This design was run with modified .lib files in place of the original ASAP7 PDK's. Gate delays, capacitances and power were changed (see the excerpt below), so these are not the results of the original ASAP7. The PDK's .lef, .gds and wire RC files are unchanged.

File: src/rtl/integer_execution_stage_if.sv
`default_nettype none
// ============================================================================
//  Module   : integer_execution_stage_if
//  Purpose  : Issue, recovery, bypass and writeback bundle for the integer
//             execution stage.
//  Revision : 1.0
// ============================================================================
interface integer_execution_stage_if #(
    parameter int DATA_W = 32,
    parameter int PREG_W = 7,
    parameter int AL_W   = 6
);
    logic              stall;
    logic              clear;
    logic              in_valid;
    logic [3:0]        in_op;
    logic [DATA_W-1:0] in_opA;
    logic [DATA_W-1:0] in_opB;
    logic              in_opA_valid;
    logic              in_opB_valid;
    logic              in_write_reg;
    logic [PREG_W-1:0] in_dst;
    logic [AL_W-1:0]   in_al_ptr;
    logic              rec_phase;
    logic              rec_flush_all;
    logic [AL_W-1:0]   rec_head;
    logic [AL_W-1:0]   rec_tail;
    logic              byp_valid;
    logic [PREG_W-1:0] byp_dst;
    logic [DATA_W-1:0] byp_data;
    logic              wb_valid;
    logic              wb_write_reg;
    logic [PREG_W-1:0] wb_dst;
    logic [DATA_W-1:0] wb_data;
    logic [AL_W-1:0]   wb_al_ptr;
    logic              replay;

    modport master (
        output stall, clear, in_valid, in_op, in_opA, in_opB,
               in_opA_valid, in_opB_valid, in_write_reg, in_dst, in_al_ptr,
               rec_phase, rec_flush_all, rec_head, rec_tail,
        input  byp_valid, byp_dst, byp_data,
               wb_valid, wb_write_reg, wb_dst, wb_data, wb_al_ptr, replay
    );

    modport slave (
        input  stall, clear, in_valid, in_op, in_opA, in_opB,
               in_opA_valid, in_opB_valid, in_write_reg, in_dst, in_al_ptr,
               rec_phase, rec_flush_all, rec_head, rec_tail,
        output byp_valid, byp_dst, byp_data,
               wb_valid, wb_write_reg, wb_dst, wb_data, wb_al_ptr, replay
    );
endinterface
`default_nettype wire

File: src/rtl/integer_execution_stage.sv
`default_nettype none
// ============================================================================
//  Module   : integer_execution_stage
//  Purpose  : Latches one register-read lane, runs a single-cycle ALU op,
//             drives bypass and registers the result for writeback/replay.
//  Revision : 1.0
// ============================================================================
module integer_execution_stage #(
    parameter int DATA_W = 32,
    parameter int PREG_W = 7,
    parameter int AL_W   = 6
) (
    input  wire logic                 clk,
    input  wire logic                 rst,
    integer_execution_stage_if.slave  bus
);

    localparam logic [3:0] c_OP_ADD   = 4'd0;
    localparam logic [3:0] c_OP_SUB   = 4'd1;
    localparam logic [3:0] c_OP_AND   = 4'd2;
    localparam logic [3:0] c_OP_OR    = 4'd3;
    localparam logic [3:0] c_OP_XOR   = 4'd4;
    localparam logic [3:0] c_OP_SLL   = 4'd5;
    localparam logic [3:0] c_OP_SRL   = 4'd6;
    localparam logic [3:0] c_OP_SRA   = 4'd7;
    localparam logic [3:0] c_OP_SLT   = 4'd8;
    localparam logic [3:0] c_OP_SLTU  = 4'd9;
    localparam logic [3:0] c_OP_PASSB = 4'd10;

    // Stage register S
    logic              r_s_valid_q,     w_s_valid_d;
    logic [3:0]        r_s_op_q,        w_s_op_d;
    logic [DATA_W-1:0] r_s_opa_q,       w_s_opa_d;
    logic [DATA_W-1:0] r_s_opb_q,       w_s_opb_d;
    logic              r_s_opa_valid_q, w_s_opa_valid_d;
    logic              r_s_opb_valid_q, w_s_opb_valid_d;
    logic              r_s_write_reg_q, w_s_write_reg_d;
    logic [PREG_W-1:0] r_s_dst_q,       w_s_dst_d;
    logic [AL_W-1:0]   r_s_al_ptr_q,    w_s_al_ptr_d;

    // Writeback register W
    logic              r_wb_valid_q,     w_wb_valid_d;
    logic              r_wb_replay_q,    w_wb_replay_d;
    logic              r_wb_write_reg_q, w_wb_write_reg_d;
    logic [PREG_W-1:0] r_wb_dst_q,       w_wb_dst_d;
    logic [DATA_W-1:0] r_wb_data_q,      w_wb_data_d;
    logic [AL_W-1:0]   r_wb_al_ptr_q,    w_wb_al_ptr_d;

    logic              w_flush;
    logic              w_live;
    logic              w_fault;
    logic [DATA_W-1:0] w_alu_res;
    logic [4:0]        w_shamt;

    // Active-list range [head, tail) is circular; head == tail means empty.
    function automatic logic f_in_range(input logic [AL_W-1:0] p,
                                        input logic [AL_W-1:0] h,
                                        input logic [AL_W-1:0] t);
        logic r;
        r = 1'b0;
        if (h < t)
            r = (p >= h) && (p < t);
        else if (h > t)
            r = (p >= h) || (p < t);
        return r;
    endfunction

    always_comb begin
        w_s_valid_d     = r_s_valid_q;
        w_s_op_d        = r_s_op_q;
        w_s_opa_d       = r_s_opa_q;
        w_s_opb_d       = r_s_opb_q;
        w_s_opa_valid_d = r_s_opa_valid_q;
        w_s_opb_valid_d = r_s_opb_valid_q;
        w_s_write_reg_d = r_s_write_reg_q;
        w_s_dst_d       = r_s_dst_q;
        w_s_al_ptr_d    = r_s_al_ptr_q;
        if (!bus.stall) begin
            w_s_valid_d     = bus.in_valid;
            w_s_op_d        = bus.in_op;
            w_s_opa_d       = bus.in_opA;
            w_s_opb_d       = bus.in_opB;
            w_s_opa_valid_d = bus.in_opA_valid;
            w_s_opb_valid_d = bus.in_opB_valid;
            w_s_write_reg_d = bus.in_write_reg;
            w_s_dst_d       = bus.in_dst;
            w_s_al_ptr_d    = bus.in_al_ptr;
        end
    end

    always_comb begin
        w_flush = bus.rec_phase &&
                  (bus.rec_flush_all || f_in_range(r_s_al_ptr_q, bus.rec_head, bus.rec_tail));
        w_live  = r_s_valid_q && !w_flush && !bus.clear && !bus.stall;
        w_fault = !r_s_opa_valid_q || !r_s_opb_valid_q;
    end

    always_comb begin
        w_shamt   = r_s_opb_q[4:0];
        w_alu_res = '0;
        case (r_s_op_q)
            c_OP_ADD:   w_alu_res = r_s_opa_q + r_s_opb_q;
            c_OP_SUB:   w_alu_res = r_s_opa_q - r_s_opb_q;
            c_OP_AND:   w_alu_res = r_s_opa_q & r_s_opb_q;
            c_OP_OR:    w_alu_res = r_s_opa_q | r_s_opb_q;
            c_OP_XOR:   w_alu_res = r_s_opa_q ^ r_s_opb_q;
            c_OP_SLL:   w_alu_res = r_s_opa_q << w_shamt;
            c_OP_SRL:   w_alu_res = r_s_opa_q >> w_shamt;
            c_OP_SRA:   w_alu_res = $unsigned($signed(r_s_opa_q) >>> w_shamt);
            c_OP_SLT:   w_alu_res = {{(DATA_W-1){1'b0}},
                                     ($signed(r_s_opa_q) < $signed(r_s_opb_q))};
            c_OP_SLTU:  w_alu_res = {{(DATA_W-1){1'b0}}, (r_s_opa_q < r_s_opb_q)};
            c_OP_PASSB: w_alu_res = r_s_opb_q;
            default:    w_alu_res = '0;
        endcase
    end

    always_comb begin
        w_wb_valid_d     = r_wb_valid_q;
        w_wb_replay_d    = r_wb_replay_q;
        w_wb_write_reg_d = r_wb_write_reg_q;
        w_wb_dst_d       = r_wb_dst_q;
        w_wb_data_d      = r_wb_data_q;
        w_wb_al_ptr_d    = r_wb_al_ptr_q;
        if (!bus.stall) begin
            w_wb_valid_d     = w_live && !w_fault;
            w_wb_replay_d    = w_live && w_fault;
            w_wb_write_reg_d = r_s_write_reg_q && !w_fault;
            w_wb_dst_d       = r_s_dst_q;
            w_wb_data_d      = w_alu_res;
            w_wb_al_ptr_d    = r_s_al_ptr_q;
        end
    end

    always_ff @(posedge clk) begin
        if (rst) begin
            r_s_valid_q      <= 1'b0;
            r_s_op_q         <= '0;
            r_s_opa_q        <= '0;
            r_s_opb_q        <= '0;
            r_s_opa_valid_q  <= 1'b0;
            r_s_opb_valid_q  <= 1'b0;
            r_s_write_reg_q  <= 1'b0;
            r_s_dst_q        <= '0;
            r_s_al_ptr_q     <= '0;
            r_wb_valid_q     <= 1'b0;
            r_wb_replay_q    <= 1'b0;
            r_wb_write_reg_q <= 1'b0;
            r_wb_dst_q       <= '0;
            r_wb_data_q      <= '0;
            r_wb_al_ptr_q    <= '0;
        end else begin
            r_s_valid_q      <= w_s_valid_d;
            r_s_op_q         <= w_s_op_d;
            r_s_opa_q        <= w_s_opa_d;
            r_s_opb_q        <= w_s_opb_d;
            r_s_opa_valid_q  <= w_s_opa_valid_d;
            r_s_opb_valid_q  <= w_s_opb_valid_d;
            r_s_write_reg_q  <= w_s_write_reg_d;
            r_s_dst_q        <= w_s_dst_d;
            r_s_al_ptr_q     <= w_s_al_ptr_d;
            r_wb_valid_q     <= w_wb_valid_d;
            r_wb_replay_q    <= w_wb_replay_d;
            r_wb_write_reg_q <= w_wb_write_reg_d;
            r_wb_dst_q       <= w_wb_dst_d;
            r_wb_data_q      <= w_wb_data_d;
            r_wb_al_ptr_q    <= w_wb_al_ptr_d;
        end
    end

    assign bus.byp_valid    = w_live && r_s_write_reg_q && !w_fault;
    assign bus.byp_dst      = r_s_dst_q;
    assign bus.byp_data     = w_alu_res;
    assign bus.wb_valid     = r_wb_valid_q;
    assign bus.wb_write_reg = r_wb_write_reg_q;
    assign bus.wb_dst       = r_wb_dst_q;
    assign bus.wb_data      = r_wb_data_q;
    assign bus.wb_al_ptr    = r_wb_al_ptr_q;
    assign bus.replay       = r_wb_replay_q;

endmodule
`default_nettype wire

File: src/flat_wrapper.sv
// flat-port wrapper written by rule: the top's interface ports become plain ports
module integer_execution_stage_flat 
#(
    parameter int DATA_W = 32,
    parameter int PREG_W = 7,
    parameter int AL_W   = 6
)
  (clk, rst, bus_stall, bus_clear, bus_in_valid, bus_in_op, bus_in_opA, bus_in_opB, bus_in_opA_valid, bus_in_opB_valid, bus_in_write_reg, bus_in_dst, bus_in_al_ptr, bus_rec_phase, bus_rec_flush_all, bus_rec_head, bus_rec_tail, bus_byp_valid, bus_byp_dst, bus_byp_data, bus_wb_valid, bus_wb_write_reg, bus_wb_dst, bus_wb_data, bus_wb_al_ptr, bus_replay);
  integer_execution_stage_if #(.DATA_W(DATA_W), .PREG_W(PREG_W), .AL_W(AL_W)) bus_i ();
  input  wire logic clk;
  input  wire logic rst;
  input wire logic [$bits(bus_i.stall)-1:0] bus_stall;
  input wire logic [$bits(bus_i.clear)-1:0] bus_clear;
  input wire logic [$bits(bus_i.in_valid)-1:0] bus_in_valid;
  input wire logic [$bits(bus_i.in_op)-1:0] bus_in_op;
  input wire logic [$bits(bus_i.in_opA)-1:0] bus_in_opA;
  input wire logic [$bits(bus_i.in_opB)-1:0] bus_in_opB;
  input wire logic [$bits(bus_i.in_opA_valid)-1:0] bus_in_opA_valid;
  input wire logic [$bits(bus_i.in_opB_valid)-1:0] bus_in_opB_valid;
  input wire logic [$bits(bus_i.in_write_reg)-1:0] bus_in_write_reg;
  input wire logic [$bits(bus_i.in_dst)-1:0] bus_in_dst;
  input wire logic [$bits(bus_i.in_al_ptr)-1:0] bus_in_al_ptr;
  input wire logic [$bits(bus_i.rec_phase)-1:0] bus_rec_phase;
  input wire logic [$bits(bus_i.rec_flush_all)-1:0] bus_rec_flush_all;
  input wire logic [$bits(bus_i.rec_head)-1:0] bus_rec_head;
  input wire logic [$bits(bus_i.rec_tail)-1:0] bus_rec_tail;
  output wire logic [$bits(bus_i.byp_valid)-1:0] bus_byp_valid;
  output wire logic [$bits(bus_i.byp_dst)-1:0] bus_byp_dst;
  output wire logic [$bits(bus_i.byp_data)-1:0] bus_byp_data;
  output wire logic [$bits(bus_i.wb_valid)-1:0] bus_wb_valid;
  output wire logic [$bits(bus_i.wb_write_reg)-1:0] bus_wb_write_reg;
  output wire logic [$bits(bus_i.wb_dst)-1:0] bus_wb_dst;
  output wire logic [$bits(bus_i.wb_data)-1:0] bus_wb_data;
  output wire logic [$bits(bus_i.wb_al_ptr)-1:0] bus_wb_al_ptr;
  output wire logic [$bits(bus_i.replay)-1:0] bus_replay;
  assign bus_i.stall = bus_stall;
  assign bus_i.clear = bus_clear;
  assign bus_i.in_valid = bus_in_valid;
  assign bus_i.in_op = bus_in_op;
  assign bus_i.in_opA = bus_in_opA;
  assign bus_i.in_opB = bus_in_opB;
  assign bus_i.in_opA_valid = bus_in_opA_valid;
  assign bus_i.in_opB_valid = bus_in_opB_valid;
  assign bus_i.in_write_reg = bus_in_write_reg;
  assign bus_i.in_dst = bus_in_dst;
  assign bus_i.in_al_ptr = bus_in_al_ptr;
  assign bus_i.rec_phase = bus_rec_phase;
  assign bus_i.rec_flush_all = bus_rec_flush_all;
  assign bus_i.rec_head = bus_rec_head;
  assign bus_i.rec_tail = bus_rec_tail;
  assign bus_byp_valid = bus_i.byp_valid;
  assign bus_byp_dst = bus_i.byp_dst;
  assign bus_byp_data = bus_i.byp_data;
  assign bus_wb_valid = bus_i.wb_valid;
  assign bus_wb_write_reg = bus_i.wb_write_reg;
  assign bus_wb_dst = bus_i.wb_dst;
  assign bus_wb_data = bus_i.wb_data;
  assign bus_wb_al_ptr = bus_i.wb_al_ptr;
  assign bus_replay = bus_i.replay;
  integer_execution_stage #(.DATA_W(DATA_W), .PREG_W(PREG_W), .AL_W(AL_W)) u_core (.clk(clk), .rst(rst), .bus(bus_i));
endmodule
File: config.mk
export PLATFORM = asap7
export DESIGN_NAME = integer_execution_stage_flat
export DESIGN_NICKNAME = d
export VERILOG_FILES = /design/src/rtl/integer_execution_stage_if.sv /design/src/rtl/integer_execution_stage.sv /design/src/flat_wrapper.sv
export SDC_FILE = /design/constraint.sdc
export NUM_CORES = 1
export LEC_CHECK = 0
export ABC_AREA = 1
export BUFFER_PORTS_ARGS = -buffer_cell BUFx4_ASAP7_75t_R
export CAP_MARGIN = 20
export CELL_PAD_IN_SITES_DETAIL_PLACEMENT = 0
export CELL_PAD_IN_SITES_GLOBAL_PLACEMENT = 2
export CORE_UTILIZATION = 38
export CORNER = TC
export DETAILED_ROUTE_END_ITERATION = 7
export PLACE_DENSITY_LB_ADDON = 0.1
export SLEW_MARGIN = 10
export SYNTH_ARGS = -nofsm -noshare
export SYNTH_HDL_FRONTEND = slang
export SYNTH_SLANG_ARGS = --single-unit
export TC_NLDM_LIB_FILES = /design/modified/asap7sc7p5t_AO_RVT_TT_nldm_211120.lib /design/modified/asap7sc7p5t_INVBUF_RVT_TT_nldm_220122.lib /design/modified/asap7sc7p5t_OA_RVT_TT_nldm_211120.lib /design/modified/asap7sc7p5t_SIMPLE_RVT_TT_nldm_211120.lib /design/modified/asap7sc7p5t_SEQ_RVT_TT_nldm_220123.lib
File: constraint.sdc
# times in ps, capacitances in fF
create_clock -name clk -period 724 [get_ports clk]
set_input_delay 108.6 -clock clk [delete_from_list [all_inputs] [get_ports clk]]
set_output_delay 108.6 -clock clk [all_outputs]
set_load 2 [all_outputs]
File: asap7_excerpts/config.mk
# Some lines of asap7/config.mk
# A value set with ?= is a default, which the design's own settings replace.
export DONT_USE_CELLS          = *x1p*_ASAP7* *xp*_ASAP7*
export DONT_USE_CELLS          += SDF* ICG*
export PLACE_DENSITY ?= 0.60
export MIN_ROUTING_LAYER       ?= M2
export MIN_CLK_ROUTING_LAYER   ?= M4
export MAX_ROUTING_LAYER       ?= M7
File: asap7_excerpts/tech.lef
# Some lines of asap7/lef/asap7_tech_1x_201209.lef
LAYER M2
  TYPE ROUTING ;
  DIRECTION HORIZONTAL ;
  WIDTH 0.018 ;
  PITCH 0.045 0.036 ;
END M2
LAYER M3
  TYPE ROUTING ;
  DIRECTION VERTICAL ;
  PITCH 0.036 ;
  WIDTH 0.018 ;
END M3
LAYER M4
  TYPE ROUTING ;
  DIRECTION HORIZONTAL ;
  PITCH 0.048 ;
  WIDTH 0.024 ;
END M4
LAYER M5
  TYPE ROUTING ;
  DIRECTION VERTICAL ;
  PITCH 0.048 ;
  WIDTH 0.024 ;
END M5
LAYER M6
  TYPE ROUTING ;
  DIRECTION HORIZONTAL ;
  PITCH 0.064 ;
  WIDTH 0.032 ;
END M6
LAYER M7
  TYPE ROUTING ;
  DIRECTION VERTICAL ;
  PITCH 0.064 ;
  WIDTH 0.032 ;
  TYPE ROUTING ;
  DIRECTION VERTICAL ;
END M7
# Some lines of asap7/lef/asap7sc7p5t_28_R_1x_220121a.lef
SITE asap7sc7p5t
  CLASS CORE ;
  SIZE 0.054 BY 0.270 ;
END asap7sc7p5t
File: asap7_excerpts/setRC.tcl
# Some lines of asap7/setRC.tcl
# Resistance in kohm and capacitance in fF, per um of wire. Final timing uses extracted values instead.
set_layer_rc -layer M2 -resistance 4.62311E-02 -capacitance 1.84542E-01
set_layer_rc -layer M3 -resistance 3.63251E-02 -capacitance 1.53955E-01
set_layer_rc -layer M4 -resistance 2.03083E-02 -capacitance 1.89434E-01
set_layer_rc -layer M5 -resistance 1.93005E-02 -capacitance 1.71593E-01
set_layer_rc -layer M6 -resistance 1.18619E-02 -capacitance 1.76146E-01
set_layer_rc -layer M7 -resistance 1.25311E-02 -capacitance 1.47030E-01
set_wire_rc -signal -resistance 3.23151E-02 -capacitance 1.73323E-01
set_wire_rc -clock -resistance 5.13971E-02 -capacitance 1.44549E-01
File: asap7_excerpts/modified/cells.lib
/* Modified .lib (not the original ASAP7 values) */
/* Excerpt of the modified library that the flow read. Cells: for some kinds of gate, the type with
   the most instances after synthesis (run 1). It also covers part of the worst setup path after
   synthesis (run 1). Some of that path's arcs have their delay table, with only the index points
   near the path's slews and loads. Of an arc's conditions, only those that set its delay on the
   path are kept. Further tables are examples, with their first few index points only. Units and
   nominal conditions, the same in each file, are given once. Everything else is left out. */
/* /design/modified/asap7sc7p5t_AO_RVT_TT_nldm_211120.lib (modified) */
library (asap7sc7p5t_AO_RVT_TT_nldm_211120) {
  delay_model : table_lookup;
  capacitive_load_unit (1,ff);
  leakage_power_unit : "1pW";
  time_unit : "1ps";
  voltage_unit : "1V";
  input_threshold_pct_fall : 50;
  input_threshold_pct_rise : 50;
  nom_voltage : 0.7;
  output_threshold_pct_fall : 50;
  output_threshold_pct_rise : 50;
  slew_lower_threshold_pct_fall : 10;
  slew_lower_threshold_pct_rise : 10;
  slew_upper_threshold_pct_fall : 90;
  slew_upper_threshold_pct_rise : 90;
  lu_table_template (delay_template_7x7_x1) {
    variable_1 : input_net_transition;
    variable_2 : total_output_net_capacitance;
  }
  power_lut_template (power_template_7x7_x1) {
    variable_1 : input_transition_time;
    variable_2 : total_output_net_capacitance;
  }
  cell (AOI21x1_ASAP7_75t_R) {
    area : 0.11664;
    leakage_power () {
      value : 104.106;
    }
    pin (Y) {
      direction : output;
      function : "(!A1 * !B) + (!A2 * !B)";
      timing () {
        related_pin : "B";
        timing_sense : negative_unate;
        timing_type : combinational;
        when : "(A1 * !A2)";
        cell_rise (delay_template_7x7_x1) {
          index_1 ("10, 20");
          index_2 ("1.44, 2.88");
          values ( \
            "14.1122, 19.5953", \
            "17.2062, 22.6264" \
          );
        }
      }
      internal_power () {
        related_pin : "B";
        when : "(!A1 * !A2)";
        rise_power (power_template_7x7_x1) {
          index_1 ("5, 10");
          index_2 ("0.36, 0.72");
          values ( \
            "0.25112, 0.255028", \
            "0.245433, 0.250293" \
          );
        }
      }
    }
    pin (A1) {
      direction : input;
      capacitance : 1.4574;
      rise_capacitance : 1.43947;
      fall_capacitance : 1.4574;
    }
    pin (A2) {
      direction : input;
      capacitance : 1.26191;
      rise_capacitance : 1.26191;
      fall_capacitance : 1.26083;
    }
    pin (B) {
      direction : input;
      capacitance : 1.48602;
      rise_capacitance : 1.48602;
      fall_capacitance : 1.48344;
    }
  }
}
/* /design/modified/asap7sc7p5t_INVBUF_RVT_TT_nldm_220122.lib (modified) */
library (asap7sc7p5t_INVBUF_RVT_TT_nldm_211120) {
  lu_table_template (delay_template_7x7_x1) {
    variable_1 : input_net_transition;
    variable_2 : total_output_net_capacitance;
  }
  cell (BUFx2_ASAP7_75t_R) {
    area : 0.0729;
    leakage_power () {
      value : 152.797;
    }
    pin (Y) {
      direction : output;
      function : "A";
      timing () {
        related_pin : "A";
        timing_sense : positive_unate;
        timing_type : combinational;
        cell_rise (delay_template_7x7_x1) {
          index_1 ("5, 10, 20");
          index_2 ("1.44, 2.88");
          values ( \
            "13.3685, 15.9859", \
            "14.7718, 17.3342", \
            "17.322, 19.9017" \
          );
        }
      }
    }
    pin (A) {
      direction : input;
      capacitance : 0.705248;
      rise_capacitance : 0.705248;
      fall_capacitance : 0.705184;
    }
  }
  cell (INVx1_ASAP7_75t_R) {
    area : 0.04374;
    leakage_power () {
      value : 35.2996;
    }
    pin (Y) {
      direction : output;
      function : "!A";
      timing () {
        related_pin : "A";
        timing_sense : negative_unate;
        timing_type : combinational;
        cell_rise (delay_template_7x7_x1) {
          index_1 ("10, 20, 40");
          index_2 ("0.72, 1.44, 2.88");
          values ( \
            "8.26439, 11.0351, 16.4473", \
            "11.0135, 14.5052, 20.1064", \
            "14.9054, 19.6637, 26.8243" \
          );
        }
      }
    }
    pin (A) {
      direction : input;
      capacitance : 0.595131;
      rise_capacitance : 0.595131;
      fall_capacitance : 0.594861;
    }
  }
}
/* /design/modified/asap7sc7p5t_OA_RVT_TT_nldm_211120.lib (modified) */
library (asap7sc7p5t_OA_RVT_TT_nldm_211120) {
  lu_table_template (delay_template_7x7_x1) {
    variable_1 : input_net_transition;
    variable_2 : total_output_net_capacitance;
  }
  power_lut_template (power_template_7x7_x1) {
    variable_1 : input_transition_time;
    variable_2 : total_output_net_capacitance;
  }
  cell (OAI21x1_ASAP7_75t_R) {
    area : 0.11664;
    leakage_power () {
      value : 142.887;
    }
    pin (Y) {
      direction : output;
      function : "(!A1 * !A2) + (!B)";
      timing () {
        related_pin : "A1";
        timing_sense : negative_unate;
        timing_type : combinational;
        cell_rise (delay_template_7x7_x1) {
          index_1 ("10, 20, 40");
          index_2 ("0.72, 1.44");
          values ( \
            "12.5595, 15.6106", \
            "15.8949, 19.1044", \
            "20.6627, 24.8989" \
          );
        }
      }
      internal_power () {
        related_pin : "B";
        when : "(!A1 * A2)";
        rise_power (power_template_7x7_x1) {
          index_1 ("5, 10, 20");
          index_2 ("0.72, 1.44");
          values ( \
            "0.312815, 0.316175", \
            "0.303703, 0.309788", \
            "0.299743, 0.301522" \
          );
        }
      }
    }
    pin (A1) {
      direction : input;
      capacitance : 1.13465;
      rise_capacitance : 1.13465;
      fall_capacitance : 1.11899;
    }
    pin (A2) {
      direction : input;
      capacitance : 0.971547;
      rise_capacitance : 0.971547;
      fall_capacitance : 0.97147;
    }
    pin (B) {
      direction : input;
      capacitance : 1.2757;
      rise_capacitance : 1.27352;
      fall_capacitance : 1.2757;
    }
  }
}
/* /design/modified/asap7sc7p5t_SIMPLE_RVT_TT_nldm_211120.lib (modified) */
library (asap7sc7p5t_SIMPLE_RVT_TT_nldm_211120) {
  lu_table_template (delay_template_7x7_x1) {
    variable_1 : input_net_transition;
    variable_2 : total_output_net_capacitance;
  }
  cell (AND2x2_ASAP7_75t_R) {
    area : 0.08748;
    leakage_power () {
      value : 95.863;
    }
    pin (Y) {
      direction : output;
      function : "(A * B)";
    }
    pin (A) {
      direction : input;
      capacitance : 0.507492;
      rise_capacitance : 0.507492;
      fall_capacitance : 0.493608;
    }
    pin (B) {
      direction : input;
      capacitance : 0.552638;
      rise_capacitance : 0.552326;
      fall_capacitance : 0.552638;
    }
  }
  cell (AND4x1_ASAP7_75t_R) {
    area : 0.10206;
    pin (Y) {
      direction : output;
      function : "(A * B * C * D)";
      timing () {
        related_pin : "C";
        timing_sense : positive_unate;
        timing_type : combinational;
        cell_rise (delay_template_7x7_x1) {
          index_1 ("10, 20");
          index_2 ("0.72, 1.44, 2.88");
          values ( \
            "30.149, 34.2981, 41.2794", \
            "31.9729, 36.1195, 43.0939" \
          );
        }
      }
    }
    pin (A) {
      direction : input;
      capacitance : 0.624351;
      rise_capacitance : 0.623136;
      fall_capacitance : 0.624351;
    }
    pin (B) {
      direction : input;
      capacitance : 0.580147;
      rise_capacitance : 0.580147;
      fall_capacitance : 0.568227;
    }
    pin (C) {
      direction : input;
      capacitance : 0.576769;
      rise_capacitance : 0.576769;
      fall_capacitance : 0.562894;
    }
    pin (D) {
      direction : input;
      capacitance : 0.596168;
      rise_capacitance : 0.596168;
      fall_capacitance : 0.582542;
    }
  }
  cell (FAx1_ASAP7_75t_R) {
    area : 0.20412;
    leakage_power () {
      value : 220.677;
    }
    pin (CON) {
      direction : output;
      function : "(!A * !B) + (!A * !CI) + (!B * !CI)";
    }
    pin (SN) {
      direction : output;
      function : "(A * B * !CI) + (A * !B * CI) + (!A * B * CI) + (!A * !B * !CI)";
      timing () {
        related_pin : "CI";
        timing_sense : non_unate;
        timing_type : combinational;
        cell_fall (delay_template_7x7_x1) {
          index_1 ("5, 10, 20, 40");
          index_2 ("0.72, 1.44, 2.88");
          values ( \
            "40.0519, 55.0405, 84.5079", \
            "41.4439, 56.4815, 86.1138", \
            "44.6019, 59.6207, 89.6515", \
            "51.5623, 66.4417, 96.4343" \
          );
        }
      }
    }
    pin (A) {
      direction : input;
      capacitance : 2.101;
      rise_capacitance : 2.09678;
      fall_capacitance : 2.101;
    }
    pin (B) {
      direction : input;
      capacitance : 2.29622;
      rise_capacitance : 2.29524;
      fall_capacitance : 2.29622;
    }
    pin (CI) {
      direction : input;
      capacitance : 1.71863;
      rise_capacitance : 1.71614;
      fall_capacitance : 1.71863;
    }
  }
  cell (NAND2x1_ASAP7_75t_R) {
    area : 0.08748;
    leakage_power () {
      value : 85.7614;
    }
    pin (Y) {
      direction : output;
      function : "(!A) + (!B)";
      timing () {
        related_pin : "A";
        timing_sense : negative_unate;
        timing_type : combinational;
        cell_rise (delay_template_7x7_x1) {
          index_1 ("20, 40, 80");
          index_2 ("0.72, 1.44, 2.88, 5.76");
          values ( \
            "16.5382, 19.6922, 25.8175, 37.8605", \
            "22.3981, 26.5863, 33.7525, 45.9077", \
            "30.6508, 36.5899, 46.1497, 61.2642" \
          );
        }
      }
    }
    pin (A) {
      direction : input;
      capacitance : 0.980281;
      rise_capacitance : 0.980281;
      fall_capacitance : 0.944431;
    }
    pin (B) {
      direction : input;
      capacitance : 0.980428;
      rise_capacitance : 0.978955;
      fall_capacitance : 0.980428;
    }
  }
  cell (NOR2x1_ASAP7_75t_R) {
    area : 0.08748;
    leakage_power () {
      value : 58.2646;
    }
    pin (Y) {
      direction : output;
      function : "(!A * !B)";
      timing () {
        related_pin : "A";
        timing_sense : negative_unate;
        timing_type : combinational;
        cell_fall (delay_template_7x7_x1) {
          index_1 ("10, 20, 40");
          index_2 ("1.44, 2.88, 5.76");
          values ( \
            "13.5968, 18.6008, 28.6042", \
            "17.2481, 22.3621, 32.1968", \
            "23.0894, 29.4683, 39.6738" \
          );
        }
      }
    }
    pin (A) {
      direction : input;
      capacitance : 1.23167;
      rise_capacitance : 1.1854;
      fall_capacitance : 1.23167;
    }
    pin (B) {
      direction : input;
      capacitance : 1.25113;
      rise_capacitance : 1.25113;
      fall_capacitance : 1.24809;
    }
  }
  cell (OR3x1_ASAP7_75t_R) {
    area : 0.08748;
    leakage_power () {
      value : 107.677;
    }
    pin (Y) {
      direction : output;
      function : "(A) + (B) + (C)";
      timing () {
        related_pin : "A";
        timing_sense : positive_unate;
        timing_type : combinational;
        cell_rise (delay_template_7x7_x1) {
          index_1 ("5, 10, 20");
          index_2 ("0.72, 1.44, 2.88");
          values ( \
            "14.103, 17.3469, 23.5115", \
            "15.8792, 19.117, 25.2914", \
            "18.9267, 22.1723, 28.3535" \
          );
        }
      }
    }
    pin (A) {
      direction : input;
      capacitance : 0.603339;
      rise_capacitance : 0.603339;
      fall_capacitance : 0.6012;
    }
    pin (B) {
      direction : input;
      capacitance : 0.564123;
      rise_capacitance : 0.552578;
      fall_capacitance : 0.564123;
    }
    pin (C) {
      direction : input;
      capacitance : 0.564415;
      rise_capacitance : 0.551792;
      fall_capacitance : 0.564415;
    }
  }
  cell (XNOR2x2_ASAP7_75t_R) {
    area : 0.16038;
    pin (Y) {
      direction : output;
      function : "(A * B) + (!A * !B)";
      timing () {
        related_pin : "A";
        timing_sense : negative_unate;
        timing_type : combinational;
        when : "!B";
        cell_fall (delay_template_7x7_x1) {
          index_1 ("20, 40, 80");
          index_2 ("2.88, 5.76, 11.52, 23.04");
          values ( \
            "48.0566, 54.8144, 66.5188, 88.3489", \
            "53.3757, 60.1422, 71.8304, 93.6687", \
            "60.7985, 67.5488, 79.243, 101.077" \
          );
        }
      }
    }
    pin (A) {
      direction : input;
      capacitance : 0.962928;
      rise_capacitance : 0.958709;
      fall_capacitance : 0.962928;
    }
    pin (B) {
      direction : input;
      capacitance : 0.930945;
      rise_capacitance : 0.930945;
      fall_capacitance : 0.827412;
    }
  }
  cell (XOR2x2_ASAP7_75t_R) {
    area : 0.16038;
    leakage_power () {
      value : 141.184;
    }
    pin (Y) {
      direction : output;
      function : "(A * !B) + (!A * B)";
    }
    pin (A) {
      direction : input;
      capacitance : 0.911629;
      rise_capacitance : 0.830756;
      fall_capacitance : 0.911629;
    }
    pin (B) {
      direction : input;
      capacitance : 0.962311;
      rise_capacitance : 0.962311;
      fall_capacitance : 0.954694;
    }
  }
}
/* /design/modified/asap7sc7p5t_SEQ_RVT_TT_nldm_220123.lib (modified) */
library (asap7sc7p5t_SEQ_RVT_TT_nldm_220123) {
  lu_table_template (delay_template_7x7) {
    variable_1 : input_net_transition;
    variable_2 : total_output_net_capacitance;
  }
  power_lut_template (passive_power_template_7x1) {
    variable_1 : input_transition_time;
  }
  cell (DFFHQNx1_ASAP7_75t_R) {
    area : 0.2916;
    leakage_power () {
      value : 174.6;
    }
    pin (QN) {
      direction : output;
      function : "IQN";
      timing () {
        related_pin : "CLK";
        timing_sense : non_unate;
        timing_type : rising_edge;
        cell_rise (delay_template_7x7) {
          index_1 ("5, 10");
          index_2 ("2.88, 5.76");
          values ( \
            "53.7254, 65.7023", \
            "55.285, 67.2602" \
          );
        }
      }
    }
    pin (CLK) {
      direction : input;
      capacitance : 0.583925;
      rise_capacitance : 0.583594;
      fall_capacitance : 0.583925;
      internal_power () {
        when : "(!D * !QN)";
        fall_power (passive_power_template_7x1) {
          index_1 ("5, 10, 20");
          values ( \
            "0.350041, 0.347947, 0.344349" \
          );
        }
      }
    }
    pin (D) {
      direction : input;
      capacitance : 0.687351;
      rise_capacitance : 0.687351;
      fall_capacitance : 0.683518;
    }
    ff (IQN,IQNN) {
      clocked_on : "CLK";
      next_state : "!D";
    }
  }
}
(results with the modified .lib)
Word level (Yosys, flattened, before mapping)
Cells that the tools add are included.

storage, ports and cells
  flip-flop bits (word level) = 133
  latch bits = 0
  RAM bits = 0
  bits in read-only memories = 0
  input bits = 103
  output and inout bits = 88
  word-level logic and storage cells = 62
  memories = 0

operators by class
  $add $sub $neg = 2
  multiply operators = 0
  divide/modulo/power cells = 0
  magnitude comparators = 6
  equality and inequality tests = 10
  shift operators = 3
  mux-type cells = 3
  bitwise gates (word level) = 3
  reductions and logical operators = 20

operators with widths
  operator                                              count
  one-hot mux 32 bit (11 select lines)                  1
  < comparator 32 bit                                   2
  adder 32 bit                                          1
  AND 32 bit                                            1
  bitwise OR 32 bit                                     1
  << shifter 32 x 5 -> 32 bit                           1
  right shift 32 x 5 -> 32 bit                          1
  >>> shifter 32 x 5 -> 32 bit                          1
  subtractor 32 bit                                     1
  XOR 32 bit                                            1
  equality test 4 x 3 -> 1 bit (second input constant)  4
  equality test 4 bit (second input constant)           3
  < comparator 6 bit                                    2
  logical AND 1 bit                                     10
  equality test 4 x 2 -> 1 bit (second input constant)  2
  >= comparator 6 bit                                   1
  > comparator 6 bit                                    1
  logical NOT 1 bit                                     6
  equality test 4 x 1 -> 1 bit (second input constant)  1
  logical NOT 4 bit                                     1
  logical OR 1 bit                                      3
  2-to-1 mux 1 bit                                      2

Longest topological paths before layout
Gate-level depths: netlist (run 1).

  depth in word-level cells = 12
  depth in mapped cells = 19
  depth with buffers taken out = 18

Least setup slack after synthesis (run 1)
No wires, ideal clock.

  path kind = reg2out
  start = reg u_core.r_s_opb_q[10]
  end = out bus_byp_data[31]
  arrival = 459.0 ps
  data required time = 615.4 ps
  path slack = 156.4 ps
  cell stages (with the launch flop) = 16
  buffers on the path = 0
  cells stage by stage = DFFHQNx1 -> XNOR2x2 -> NAND2x1 -> NOR2x1 -> INVx1 -> OAI21x1 -> OAI21x1 -> NAND2x1 -> INVx1 -> OA21x2 -> FAx1 -> NAND2x1 -> AND4x1 -> NAND3x1 -> AOI21x1 -> INVx1

between the ends
  cells in the longest elaborated chain, start to end = 2
  elaborated cells on any way between the ends = 3
  those cells by class = 2 x add/sub; 1 x mux

ends and longest elaborated chain
  item                                                      RTL line                                                        RTL
  from (decl)                                               integer_execution_stage.sv:34                                   logic [DATA_W-1:0] r_s_opb_q, w_s_opb_d;
  from (signal assigned)                                    integer_execution_stage.sv:156                                  r_s_opb_q <= w_s_opb_d;
  subtractor 32 bit / adder 32 bit (equally long branches)  integer_execution_stage.sv:103, integer_execution_stage.sv:102
  one-hot mux 32 bit (11 select lines) *                    integer_execution_stage.sv:101                                  case (r_s_op_q)
  to (decl)                                                 flat_wrapper.sv:29                                              output wire logic [$bits(bus_i.byp_data)-1:0] bus_byp_data;

Every way passes the cells marked *; elsewhere a longest branch is shown, timed or not.

Worst setup path in the final report (run 1)
  start = reg u_core.r_s_opa_q[5]
  end = out bus_byp_data[31]

between the ends
  cells in the longest elaborated chain, start to end = 2
  elaborated cells on any way between the ends = 6
  those cells by class = 2 x add/sub; 3 x shift; 1 x mux

ends and longest elaborated chain
  item                                       RTL line                        RTL
  from (decl)                                integer_execution_stage.sv:33   logic [DATA_W-1:0] r_s_opa_q, w_s_opa_d;
  from (signal assigned)                     integer_execution_stage.sv:155  r_s_opa_q <= w_s_opa_d;
  subtractor 32 bit (tied with other cells)  integer_execution_stage.sv:103  c_OP_SUB: w_alu_res = r_s_opa_q - r_s_opb_q;
  one-hot mux 32 bit (11 select lines) *     integer_execution_stage.sv:101

Marked as above.

Cells and area after synthesis (run 1), for the excerpt's cell types
instances and area
  cell type                      count  area of all instances (µm²)
  INVx1                          322    14.084
  OAI21x1                        299    34.875
  NAND2x1                        278    24.319
  AOI21x1                        270    31.493
  NOR2x1                         208    18.196
  DFFHQNx1                       133    38.783
  BUFx2                          115    8.384
  AND2x2                         87     7.611
  XOR2x2                         35     5.613
  XNOR2x2                        17     2.726
  OR3x1                          13     1.137
  AND4x1                         6      0.612
  FAx1                           3      0.612
  types not in the excerpt (23)  676    71.632
  total                          2462   260.078

Worst setup path after synthesis (run 1), arc by arc
No wires, ideal clock.

start of the path
  path kind = reg2out
  launch clock arrival = 0.0 ps

arc by arc
  cell type  arc      edge in and out  slew at the input (ps)  load (fF)  arc delay (ps)
  DFFHQNx1   CLK->QN  rise->rise       0.0                     5.67       63.8
  XNOR2x2    A->Y     rise->fall       54.0                    7.28       65.8
  NAND2x1    A->Y     fall->rise       35.9                    3.03       32.8
  NOR2x1     A->Y     rise->fall       39.6                    4.14       33.8
  INVx1      A->Y     fall->rise       39.9                    1.13       17.6
  OAI21x1    A1->Y    rise->fall       19.9                    4.03       22.0
  OAI21x1    A1->Y    fall->rise       35.2                    0.98       21.0
  NAND2x1    A->Y     rise->fall       24.1                    2.12       16.8
  INVx1      A->Y     fall->rise       19.1                    0.56       10.0
  OA21x2     A1->Y    rise->rise       10.6                    1.72       24.9
  FAx1       CI->SN   rise->fall       14.2                    0.94       47.5
  NAND2x1    A->Y     fall->rise       36.2                    0.58       20.5
  AND4x1     C->Y     rise->rise       19.9                    1.28       35.2
  NAND3x1    A->Y     rise->fall       19.5                    1.48       13.9
  AOI21x1    B->Y     fall->rise       17.9                    1.86       18.1
  INVx1      A->Y     rise->fall       23.6                    2.00       15.4

at the end point
  arrival = 459.0 ps
  data required time = 615.4 ps
  path slack = 156.4 ps

(results with the modified .lib)
==> results of run 1 <==
==> tightest hold or removal path: stages (launching register included) <==
cell and delay, ps:
DFFHQNx1 45, AO21x1 21, AOI21x1 8
==> synthesized netlist by cell type (6+ instances only) <==
cell / count
OA211x2: 20
AOI22x1: 25
INVx1: 322
OAI22x1: 6
INVx2: 9
NOR2x2: 10
OAI21x1: 299
NAND3x1: 37
NOR3x1: 8
XNOR2x2: 17
AOI21x1: 270
DFFHQNx1: 133
NOR2x1: 208
AO21x1: 213
AOI211x1: 10
BUFx3: 9
AND4x1: 6
NAND2x1: 278
OR2x2: 6
OA21x2: 205
NAND2x2: 14
BUFx2: 115
AND2x2: 87
OR3x1: 13
AO32x1: 9
XOR2x2: 35
AND3x1: 64
AO22x1: 11
==> area by class of cell <==
type | instances | area, um^2
Fill cell | 3781 | 385.7
Clock inverter | 15 | 4.870
Clock buffer | 17 | 5.307
Timing Repair Buffer | 223 | 22.74
Tap cell | 241 | 7.028
Sequential cell | 133 | 38.88
Inverter | 332 | 14.86
Multi-Input combinational cell | 1865 | 196.6
==> worst paths after layout <==
kind                                                    startpoint                             endpoint
worst max register to register     u_core.r_s_op_q[0]$_SDFFE_PP0N_  u_core.bus.wb_data[18]$_SDFFE_PP0N_
worst min register to register  u_core.bus.wb_data[9]$_SDFFE_PP0N_   u_core.bus.wb_data[9]$_SDFFE_PP0N_
worst max-delay path              u_core.r_s_opa_q[5]$_SDFFE_PP0N_                     bus_byp_data[31]
worst min-delay path            u_core.bus.wb_data[9]$_SDFFE_PP0N_   u_core.bus.wb_data[9]$_SDFFE_PP0N_
==> kinds of logic after synthesis <==
logic type                 share of synthesized area (%)
xor gates and xnor gates                           3.207
DFF                                                14.91
and+or+nand+nor                                    26.47
AOI/OAI and AO/OA                                  45.45
buffers and inverters                              9.575
adders and majority gates                         0.3868
==> per-stage QoR <==
stage	utilization, %	hold WS [ps]
floorplan	-	53.69
global placement	41.37	63.20
detailed placement	41.37	63.26
CTS	42.88	63.56
global route	42.94	64.66
finish	42.94	63.20
==> routing by layer <==
| layer | GRT usage (%) | vias to the layer above | share of wire (%) |
|---|---|---|---|
| M2 | 33.26 | 12920 | 38 |
| M1 | - | 8466 | - |
| M7 | 0.2245 | - | 0.19 |
| M5 | 3.219 | 4 | 3.1 |
| M6 | 0 | 4 | 0 |
| M3 | 29.36 | 1435 | 48 |
| M4 | 5.581 | 212 | 11 |
==> repair_timing <==
action	CTS	global route
hold endpoints to repair	0	0
setup buffers	0	2
endpoints found under the setup margin	0	2
gates resized for setup	0	7
==> power by group <==
group          internal (mW)  switching (mW)  leakage [nW]
Sequential             0.144          0.0237          23.2
Clock                  0.153           0.175          12.0
Combinational          0.154           0.340           191
==> reports/metrics.csv, run 1 <==
stage;metric;value;unit
timing;skew;8.413;ps
timing;setup_violations;0;
floorplanning;start_util;38.47;%
global_route;grt_max_degree;92;
yosys;ys_seq_area_share;14.91;%
run_status;status;completed;
global_route;grt-ovfl-total;0;
placed_design;place_congestion;0.6646;
pwr;power.total;0.9905;mW
layout;instances_no_fill;2826;
placed_design;placedCellCount;2792;
pwr;powerDensity;3412;mW/mm^2
setup_path;cp_slowest_cell;DFFHQNx1;
timing;setup_slack;27.23;ps
timing;fin_crit_sh;96.24;%
timing;fmax;1435;MHz
floorplanning;design.die.area;793.0;um^2
route;wire_per_inst;3.480;um
yosys;synthDistinctLibCells;36;
floorplanning;core-area;676.0;um^2
worst_hold_path;hold_path_class;flop to flop;
setup_path;slowest_delay;75;ps
route;num_vias;23040;
route;drt-total-wl;9.834;mm
timing;timing.slew.headroom;30.92;%
clocking;cts_sinks;133;
timing;tightest_slew;221.0;ps
timing;rsz0062_at_grt;false;
placed_design;portBuffers;190;
setup_path;endpoint_kind;primary output;
yosys;synth_seq_cells;133;
yosys;yosysTopAreaCell;DFFHQNx1;
route;route.m3.wl;4.699;mm
placed_design;placed_area;279.7;um^2
clocking;ctsHoldBuffers;0;
timing;tns;0;ps
placed_design;dp_hpwl;8.122;mm
timing;finalCriticalPeriod;696.8;ps
yosys;synth-main-ff-cell;DFFHQNx1;
yosys;syn-instance-count;2462;
layout;drive_above_1_share;26.27;%
clocking;numCtsBuffers;17;
yosys;syn-num-nets;2568;
setup_path;critPathMaxFanout;7;
setup_path;worstSetupPathDepth;16;
yosys;ys_top_cells_by_area;DFFHQNx1 (15%), OAI21x1 (13%), AOI21x1 (12%);
yosys;yosys.area.top_type_share;14.91;%
layout;final_cell_mix;INVx1 (315), OAI21x1 (299), NAND2x1 (275), AOI21x1 (270), AO21x1 (213);
floorplanning;io-pin-count;191;
setup_path;critPathRequiredTime;615;ps
run;drv_cap;0;
clocking;clk_latency;75;ps
setup_path;cp_cell_sequence;XNOR2x2 > NAND2x1 > NOR2x2 > NAND2x2 > NOR2x2 > OAI21x1 > NAND2x1 > INVx1 > OA21x2 > FAx1 > NAND2x1 > AND4x1 > NAND3x1 > AOI21x1 > INVx1 > BUFx4;
setup_path;cp_data_arrival_time;588;ps
setup_path;crit_top_cell;NAND2x1;
setup_path;critPathLaunchType;flop;
route;wl_m2;3.750;mm
floorplanning;die_x;28.16;um
yosys;synth.avg_cell_area;0.1056;um^2
clocking;clockBufferDepth;2;
layout;nets;2678;
setup_path;critPathKind;flop to primary output;
pwr;vdd_drop_max;2.569;mV
floorplanning;num_rows;96;
floorplanning;die_height;28.16;um
setup_path;reg2reg_depth;12;
clocking;cts_tree;built;
route;drt-initial-drc-count;345;
global_route;grt_pass1_vias;20220;
layout;diodes;0;
global_route;grt_first_pass_wirelength;13.68;mm
layout;synthToLayoutAreaGrowth;11.63;%
worst_hold_path;hold_path_depth;2;
setup_path;r2r_setup_slack;218;ps
layout;final_common_cell;INVx1;
clocking;h-tree-depth;4;
setup_path;path_buf_inv;3;
placed_design;place_ws;93.43;ps
yosys;yosysWarningCount;1;
route;vias_per_cell;8.151;
clocking;cts-root-buf;BUFx8;
global_route;grt_use_total;14.70;%
route;wl_m4;1.062;mm
layout;design_area;290.3;um^2
pwr;leakage;226.4;nW
yosys;async_flop_share;0;%
route;firstDrtPassIters;5;
yosys;syn-cell-area;260.1;um^2
setup_path;critical_path.top_delay_family;simple AND/OR/NAND/NOR gates;
timing;final_hold_viol_count;0;
route;antenna_left;0;
clocking;clk_pin_slew;12;ps
timing;finalMaxSlewViolations;0;
route;drc;0;
Power figures use the tool's default switching activity.
==> run 2: changes to the inputs <==
Settings changed: MAX_ROUTING_LAYER set to M5.
(results with the modified .lib)
==> run 2 against run 1 <==
Flip-flop and latch count did not move. Maximum frequency fell by 1.8%. Non-clock buffer count rose by 1. Critical path type unchanged. Clock skew fell by 1.6 ps. Routed wire length rose by 0.62%. Global-route usage rose by 4.5 points. Sequential share of layout area barely moved. Core utilization fell by 0.16 points. Largest power group unchanged.
==> reports/metrics.csv, run 2 (synthesis gave the netlist of run 1 again) <==
stage;metric;value;unit
run_status;status;completed;
clocking;clockBufferDepth;2;
placed_design;portBuffers;190;
timing;final_hold_viol_count;0;
clocking;cts-root-buf;BUFx8;
floorplanning;die_x;28.16;um
setup_path;cp_cell_sequence;XNOR2x2 > NAND2x1 > NOR2x2 > NAND2x1 > NOR2x1 > OAI21x1 > NAND2x1 > INVx1 > OA21x2 > FAx1 > NAND2x1 > AND4x1 > NAND3x1 > AOI21x1 > INVx1 > BUFx4;
route;drt-total-wl;9.895;mm
pwr;leakage;225.7;nW
global_route;grt_pass1_vias;20150;
route;drc;0;
placed_design;place_ws;90.99;ps
layout;design_area;289.2;um^2
layout;synthToLayoutAreaGrowth;11.20;%
pwr;powerDensity;3338;mW/mm^2
timing;setup_slack;14.41;ps
layout;final_cell_mix;INVx1 (316), OAI21x1 (299), NAND2x1 (277), AOI21x1 (270), AO21x1 (213);
setup_path;endpoint_kind;primary output;
setup_path;critPathLaunchType;flop;
clocking;ctsHoldBuffers;0;
timing;holdWs;63.39;ps
timing;skew;6.851;ps
setup_path;critPathRequiredTime;615;ps
floorplanning;num_rows;96;
timing;fin_crit_sh;98.01;%
setup_path;cp_slowest_cell;DFFHQNx1;
clocking;clk_latency;75;ps
setup_path;slowest_delay;71;ps
global_route;grt-ovfl-total;0;
route;wire_per_inst;3.500;um
placed_design;placedCellCount;2791;
layout;instances_no_fill;2827;
placed_design;dp_hpwl;8.137;mm
layout;diodes;0;
timing;tightest_slew;303.8;ps
route;firstDrtPassIters;5;
clocking;cts_tree;built;
placed_design;placed_area;279.7;um^2
worst_hold_path;hold_path_class;flop to flop;
route;drt-initial-drc-count;373;
layout;final_util;42.78;%
route;num_vias;23120;
global_route;grt_use_total;19.22;%
setup_path;critPathKind;flop to primary output;
clocking;cts_sinks;133;
global_route;grt_first_pass_wirelength;13.73;mm
clocking;h-tree-depth;4;
global_route;grt_max_degree;92;
setup_path;critPathMaxFanout;7;
timing;tns;0;ps
clocking;clk_pin_slew;12;ps
timing;setup_violations;0;
run;drv_cap;0;
floorplanning;start_util;38.47;%
layout;drive_above_1_share;26.14;%
timing;fmax;1409;MHz
route;antenna_left;0;
setup_path;cp_data_arrival_time;601;ps
pwr;power.total;0.9653;mW
clocking;numCtsBuffers;17;
route;vias_per_cell;8.179;
timing;finalCriticalPeriod;709.6;ps
timing;finalMaxSlewViolations;0;
layout;final_common_cell;INVx1;
floorplanning;core-area;676.0;um^2
timing;rsz0062_at_grt;false;
setup_path;crit_top_cell;NAND2x1;
pwr;vdd_drop_max;2.861;mV
floorplanning;design.die.area;793.0;um^2
floorplanning;io-pin-count;191;
layout;nets;2679;
floorplanning;die_height;28.16;um
placed_design;place_congestion;0.7449;
timing;timing.slew.headroom;5.064;%
[run 2: final timing paths]
| path | start | endpoint | slack (ps) | cells after the start |
|---|---|---|---|---|
| setup / recovery | u_core.r_s_opb_q[13]$_SDFFE_PP0N_ | bus_byp_data[31] | 14 | 16 |
| hold / removal | u_core.bus.wb_data[28]$_SDFFE_PP0N_ | u_core.bus.wb_data[28]$_SDFFE_PP0N_ | 63 | 2 |
| setup reg to reg | u_core.r_s_opb_q[13]$_SDFFE_PP0N_ | u_core.bus.wb_data[31]$_SDFFE_PP0N_ | 209 | 15 |
| hold reg to reg | u_core.bus.wb_data[28]$_SDFFE_PP0N_ | u_core.bus.wb_data[28]$_SDFFE_PP0N_ | 63 | 2 |
[run 2: final cells by class]
class                      instances  area, um^2
inverter                         332       14.84
sequential                       133       38.87
tap                              241       7.028
multi-input combinational       1865       196.5
clock buffer                      17       5.307
timing repair buffer             224       22.89
clock inverter                    15       3.762
fill                            3860       386.8
[run 2: worst max-delay path: cells and delay by family, from the launching register on]
family          cells  cell delay (ps)
compound gates      3               64
buf+inv             3               49
simple gates        8              223
fa+ha+maj           1               50
flops               1               71
xor+xnor            1               68
[run 2: power by group]
part / leakage (nW) / internal, mW / total, mW / switching (mW)
logic: 191 / 0.155 / 0.496 / 0.341
clock network: 11.1 / 0.145 / 0.302 / 0.156
registers: 23.2 / 0.145 / 0.168 / 0.0233
total: 226 / 0.445 / 0.965 / 0.520
[run 2: metal layers]
metal	global-route usage (%)	wire length, um	vias to the layer above
M1	-	-	8468
M7	-	0	-
M5	2.485	210	0
M3	30.27	4851	1467
M4	5.910	1068	165
M2	33.02	3765	13020
M6	-	0	0
[run 2: repair_timing]
action / CTS / global route
setup buffers: 0 / 4
setup endpoints to repair: 0 / 1
endpoints found under the hold margin: 0 / 0
resized for setup: 0 / 3
==> run 3: changes to the inputs <==
Settings changed: RECOVER_POWER set to 50.
(results with the modified .lib)
==> run 3 against run 2 <==
Register-to-register slack worse by 2 ps. Sequential share of layout area about the same. The run now ends with slew limit unresolved. First-iteration DRC count up 4.8%. Clock power about the same. Hold slack about the same. Setup slack better by 0.33 ps.
==> reports/metrics.csv, run 3 (synthesis gave the netlist of run 1 again) <==
stage;metric;value;unit
worst_hold_path;hold_path_depth;2;
worst_hold_path;hold_path_class;flop to flop;
route;drc;0;
timing;tns;0;ps
setup_path;path_buf_inv;3;
setup_path;critPathLaunchType;flop;
setup_path;cp_slowest_cell;DFFHQNx1;
timing;tightest_slew;331.7;ps
run_status;violations;slew limit;
setup_path;critical_path.top_delay_family;simple AND/OR/NAND/NOR gates;
floorplanning;die_height;28.16;um
setup_path;critPathMaxFanout;7;
clocking;numCtsBuffers;17;
worst_hold_path;hp-start;u_core.bus.wb_data[28]$_SDFFE_PP0N_;
floorplanning;io-pin-count;191;
clocking;clk_latency;76;ps
layout;synthToLayoutAreaGrowth;11.09;%
run;drv_cap;0;
global_route;grt_max_degree;92;
timing;finalCriticalPeriod;709.3;ps
clocking;clockBufferDepth;2;
layout;final_common_cell;INVx1;
global_route;grt_pass1_vias;20150;
setup_path;r2r_setup_slack;207;ps
clocking;cts_tree;built;
pwr;powerDensity;3344;mW/mm^2
global_route;grt_use_total;19.22;%
global_route;grt_first_pass_wirelength;13.73;mm
layout;fill_cells;3855;
clocking;cts-root-buf;BUFx8;
floorplanning;core-area;676.0;um^2
clocking;h-tree-depth;4;
route;drt-initial-drc-count;391;
route;vias_per_cell;8.179;
worst_hold_path;min_to;u_core.bus.wb_data[28]$_SDFFE_PP0N_;
run_status;status;complete, but fails checks;
global_route;grt-ovfl-total;0;
layout;diodes;0;
route;firstDrtPassIters;5;
setup_path;r2r_start;u_core.r_s_opb_q[13]$_SDFFE_PP0N_;
setup_path;slowest_delay;71;ps
route;drt-total-wl;9.907;mm
layout;nets;2679;
placed_design;portBuffers;190;
setup_path;rr_endpoint;u_core.bus.wb_data[31]$_SDFFE_PP0N_;
route;antenna_left;0;
layout;drive_above_1_share;26.06;%
timing;rsz0062_at_grt;false;
timing;final_hold_viol_count;0;
setup_path;endpoint_kind;primary output;
timing;skew;8.628;ps
setup_path;cp_data_arrival_time;601;ps
floorplanning;design.die.area;793.0;um^2
layout;multiInputGateArea;196.5;um^2
setup_path;critPathRequiredTime;615;ps
timing;setup_violations;0;
timing;timing.slew.headroom;-3.641;%
floorplanning;start_util;38.47;%
floorplanning;num_rows;96;
setup_path;reg2reg_depth;15;
timing;fin_crit_sh;97.96;%
timing;fmax;1410;MHz
timing;finalMaxSlewViolations;13;
route;num_vias;23120;
pwr;vdd_drop_max;2.863;mV
placed_design;place_congestion;0.7449;
pwr;leakage;225.2;nW
timing;holdWs;63.40;ps
setup_path;cp_cell_sequence;XNOR2x2 > NAND2x1 > NOR2x2 > NAND2x1 > NOR2x1 > OAI21x1 > NAND2x1 > INVx1 > OA21x2 > FAx1 > NAND2x1 > AND4x1 > NAND3x1 > AOI21x1 > INVx1 > BUFx4;
clocking;cts_sinks;133;
setup_path;critPathKind;flop to primary output;
placed_design;dp_hpwl;8.137;mm
clocking;clk_pin_slew;13;ps
layout;seqCellArea;38.87;um^2
clocking;ctsHoldBuffers;0;
layout;final_cell_mix;INVx1 (318), OAI21x1 (299), NAND2x1 (277), AOI21x1 (270), AO21x1 (213);
setup_path;crit_top_cell;NAND2x1;
route;wire_per_inst;3.504;um
floorplanning;die_x;28.16;um
## run 3: cell count changes in the layout (fill, tap and decap cells not counted)
cell | before | now
BUFx2 | 0 | 5
BUFx4 | 190 | 188
BUFx6f | 9 | 7
INVx1 | 316 | 318
BUFx3 | 25 | 24
INVx2 | 12 | 11
INVx4 | 3 | 2
## run 3: worst register-to-register path, stage by stage (launching register included)
cell and delay [ps]:
DFFHQNx1 71, XNOR2x2 68, NAND2x1 44, NOR2x2 31, NAND2x1 30, NOR2x1 22
OAI21x1 13, NAND2x1 22, INVx1 15, OA21x2 27, FAx1 50, NAND2x1 23
AND4x1 38, NAND3x1 15, AOI21x1 25, AOI21x1 14
## run 3: cell type report
cell class              instances  area share, %
multi-input cells            1865          68.01
well taps                     241          2.432
flip-flops and latches        133          13.45
clock inverters                15          1.302
repair buffers                224          7.847
clock buffers                  17          1.837
inverters                     332          5.117
## run 3: power by group
group          internal [mW]  switching [mW]  total, mW  leakage [nW]
registers              0.145          0.0233      0.168          23.2
clock network          0.145           0.157      0.302          11.1
logic                  0.155           0.340      0.496           191
total                  0.445           0.521      0.966           225
## run 3: how the worst max path moves through the flow
stage / startpoint / to / slack, ps / cells after the start
2_1_floorplan: u_core.r_s_opb_q[10]$_SDFFE_PP0N_ / bus_byp_data[31] / 156 / 15
3_3_place_gp: u_core.r_s_opb_q[10]$_SDFFE_PP0N_ / bus_byp_data[31] / 93 / 16
3_5_place_dp: u_core.r_s_opb_q[10]$_SDFFE_PP0N_ / bus_byp_data[31] / 91 / 16
4_1_cts: u_core.r_s_opb_q[10]$_SDFFE_PP0N_ / bus_byp_data[31] / 12 / 16
5_1_grt: u_core.r_s_opb_q[13]$_SDFFE_PP0N_ / bus_byp_data[31] / 2 / 16
6_report: u_core.r_s_opb_q[13]$_SDFFE_PP0N_ / bus_byp_data[31] / 15 / 16
## run 3: metal layers
metal	GRT usage [%]	share of wire (%)	up-vias	wire, um
M7	-	0	-	0
M6	-	0	0	0
M5	2.485	2.2	0	216
M4	5.910	11	175	1064
M3	30.27	49	1411	4841
M2	33.02	38	13070	3785
M1	-	-	8468	-
## run 3: repair_timing
| item | in CTS | in global routing |
|---|---|---|
| endpoints found under the setup margin | 0 | 1 |
| resized for setup | 0 | 3 |
| setup buffers | 0 | 4 |
| endpoints found under the hold margin | 0 | 0 |
## run 3: metrics by stage
stage	util [%]	area (um^2)	instances	total power, mW	worst slack (ps)
2_1_floorplan	-	260.1	2462	0.5526	156.4
4_1_cts	42.71	288.7	2823	0.9644	11.65
5_1_grt	42.74	288.9	2827	0.9965	1.604
6_report	42.74	288.9	2827	0.9661	14.74
3_5_place_dp	41.37	279.7	2791	0.6620	90.99
3_3_place_gp	41.37	279.7	2791	0.6609	92.98
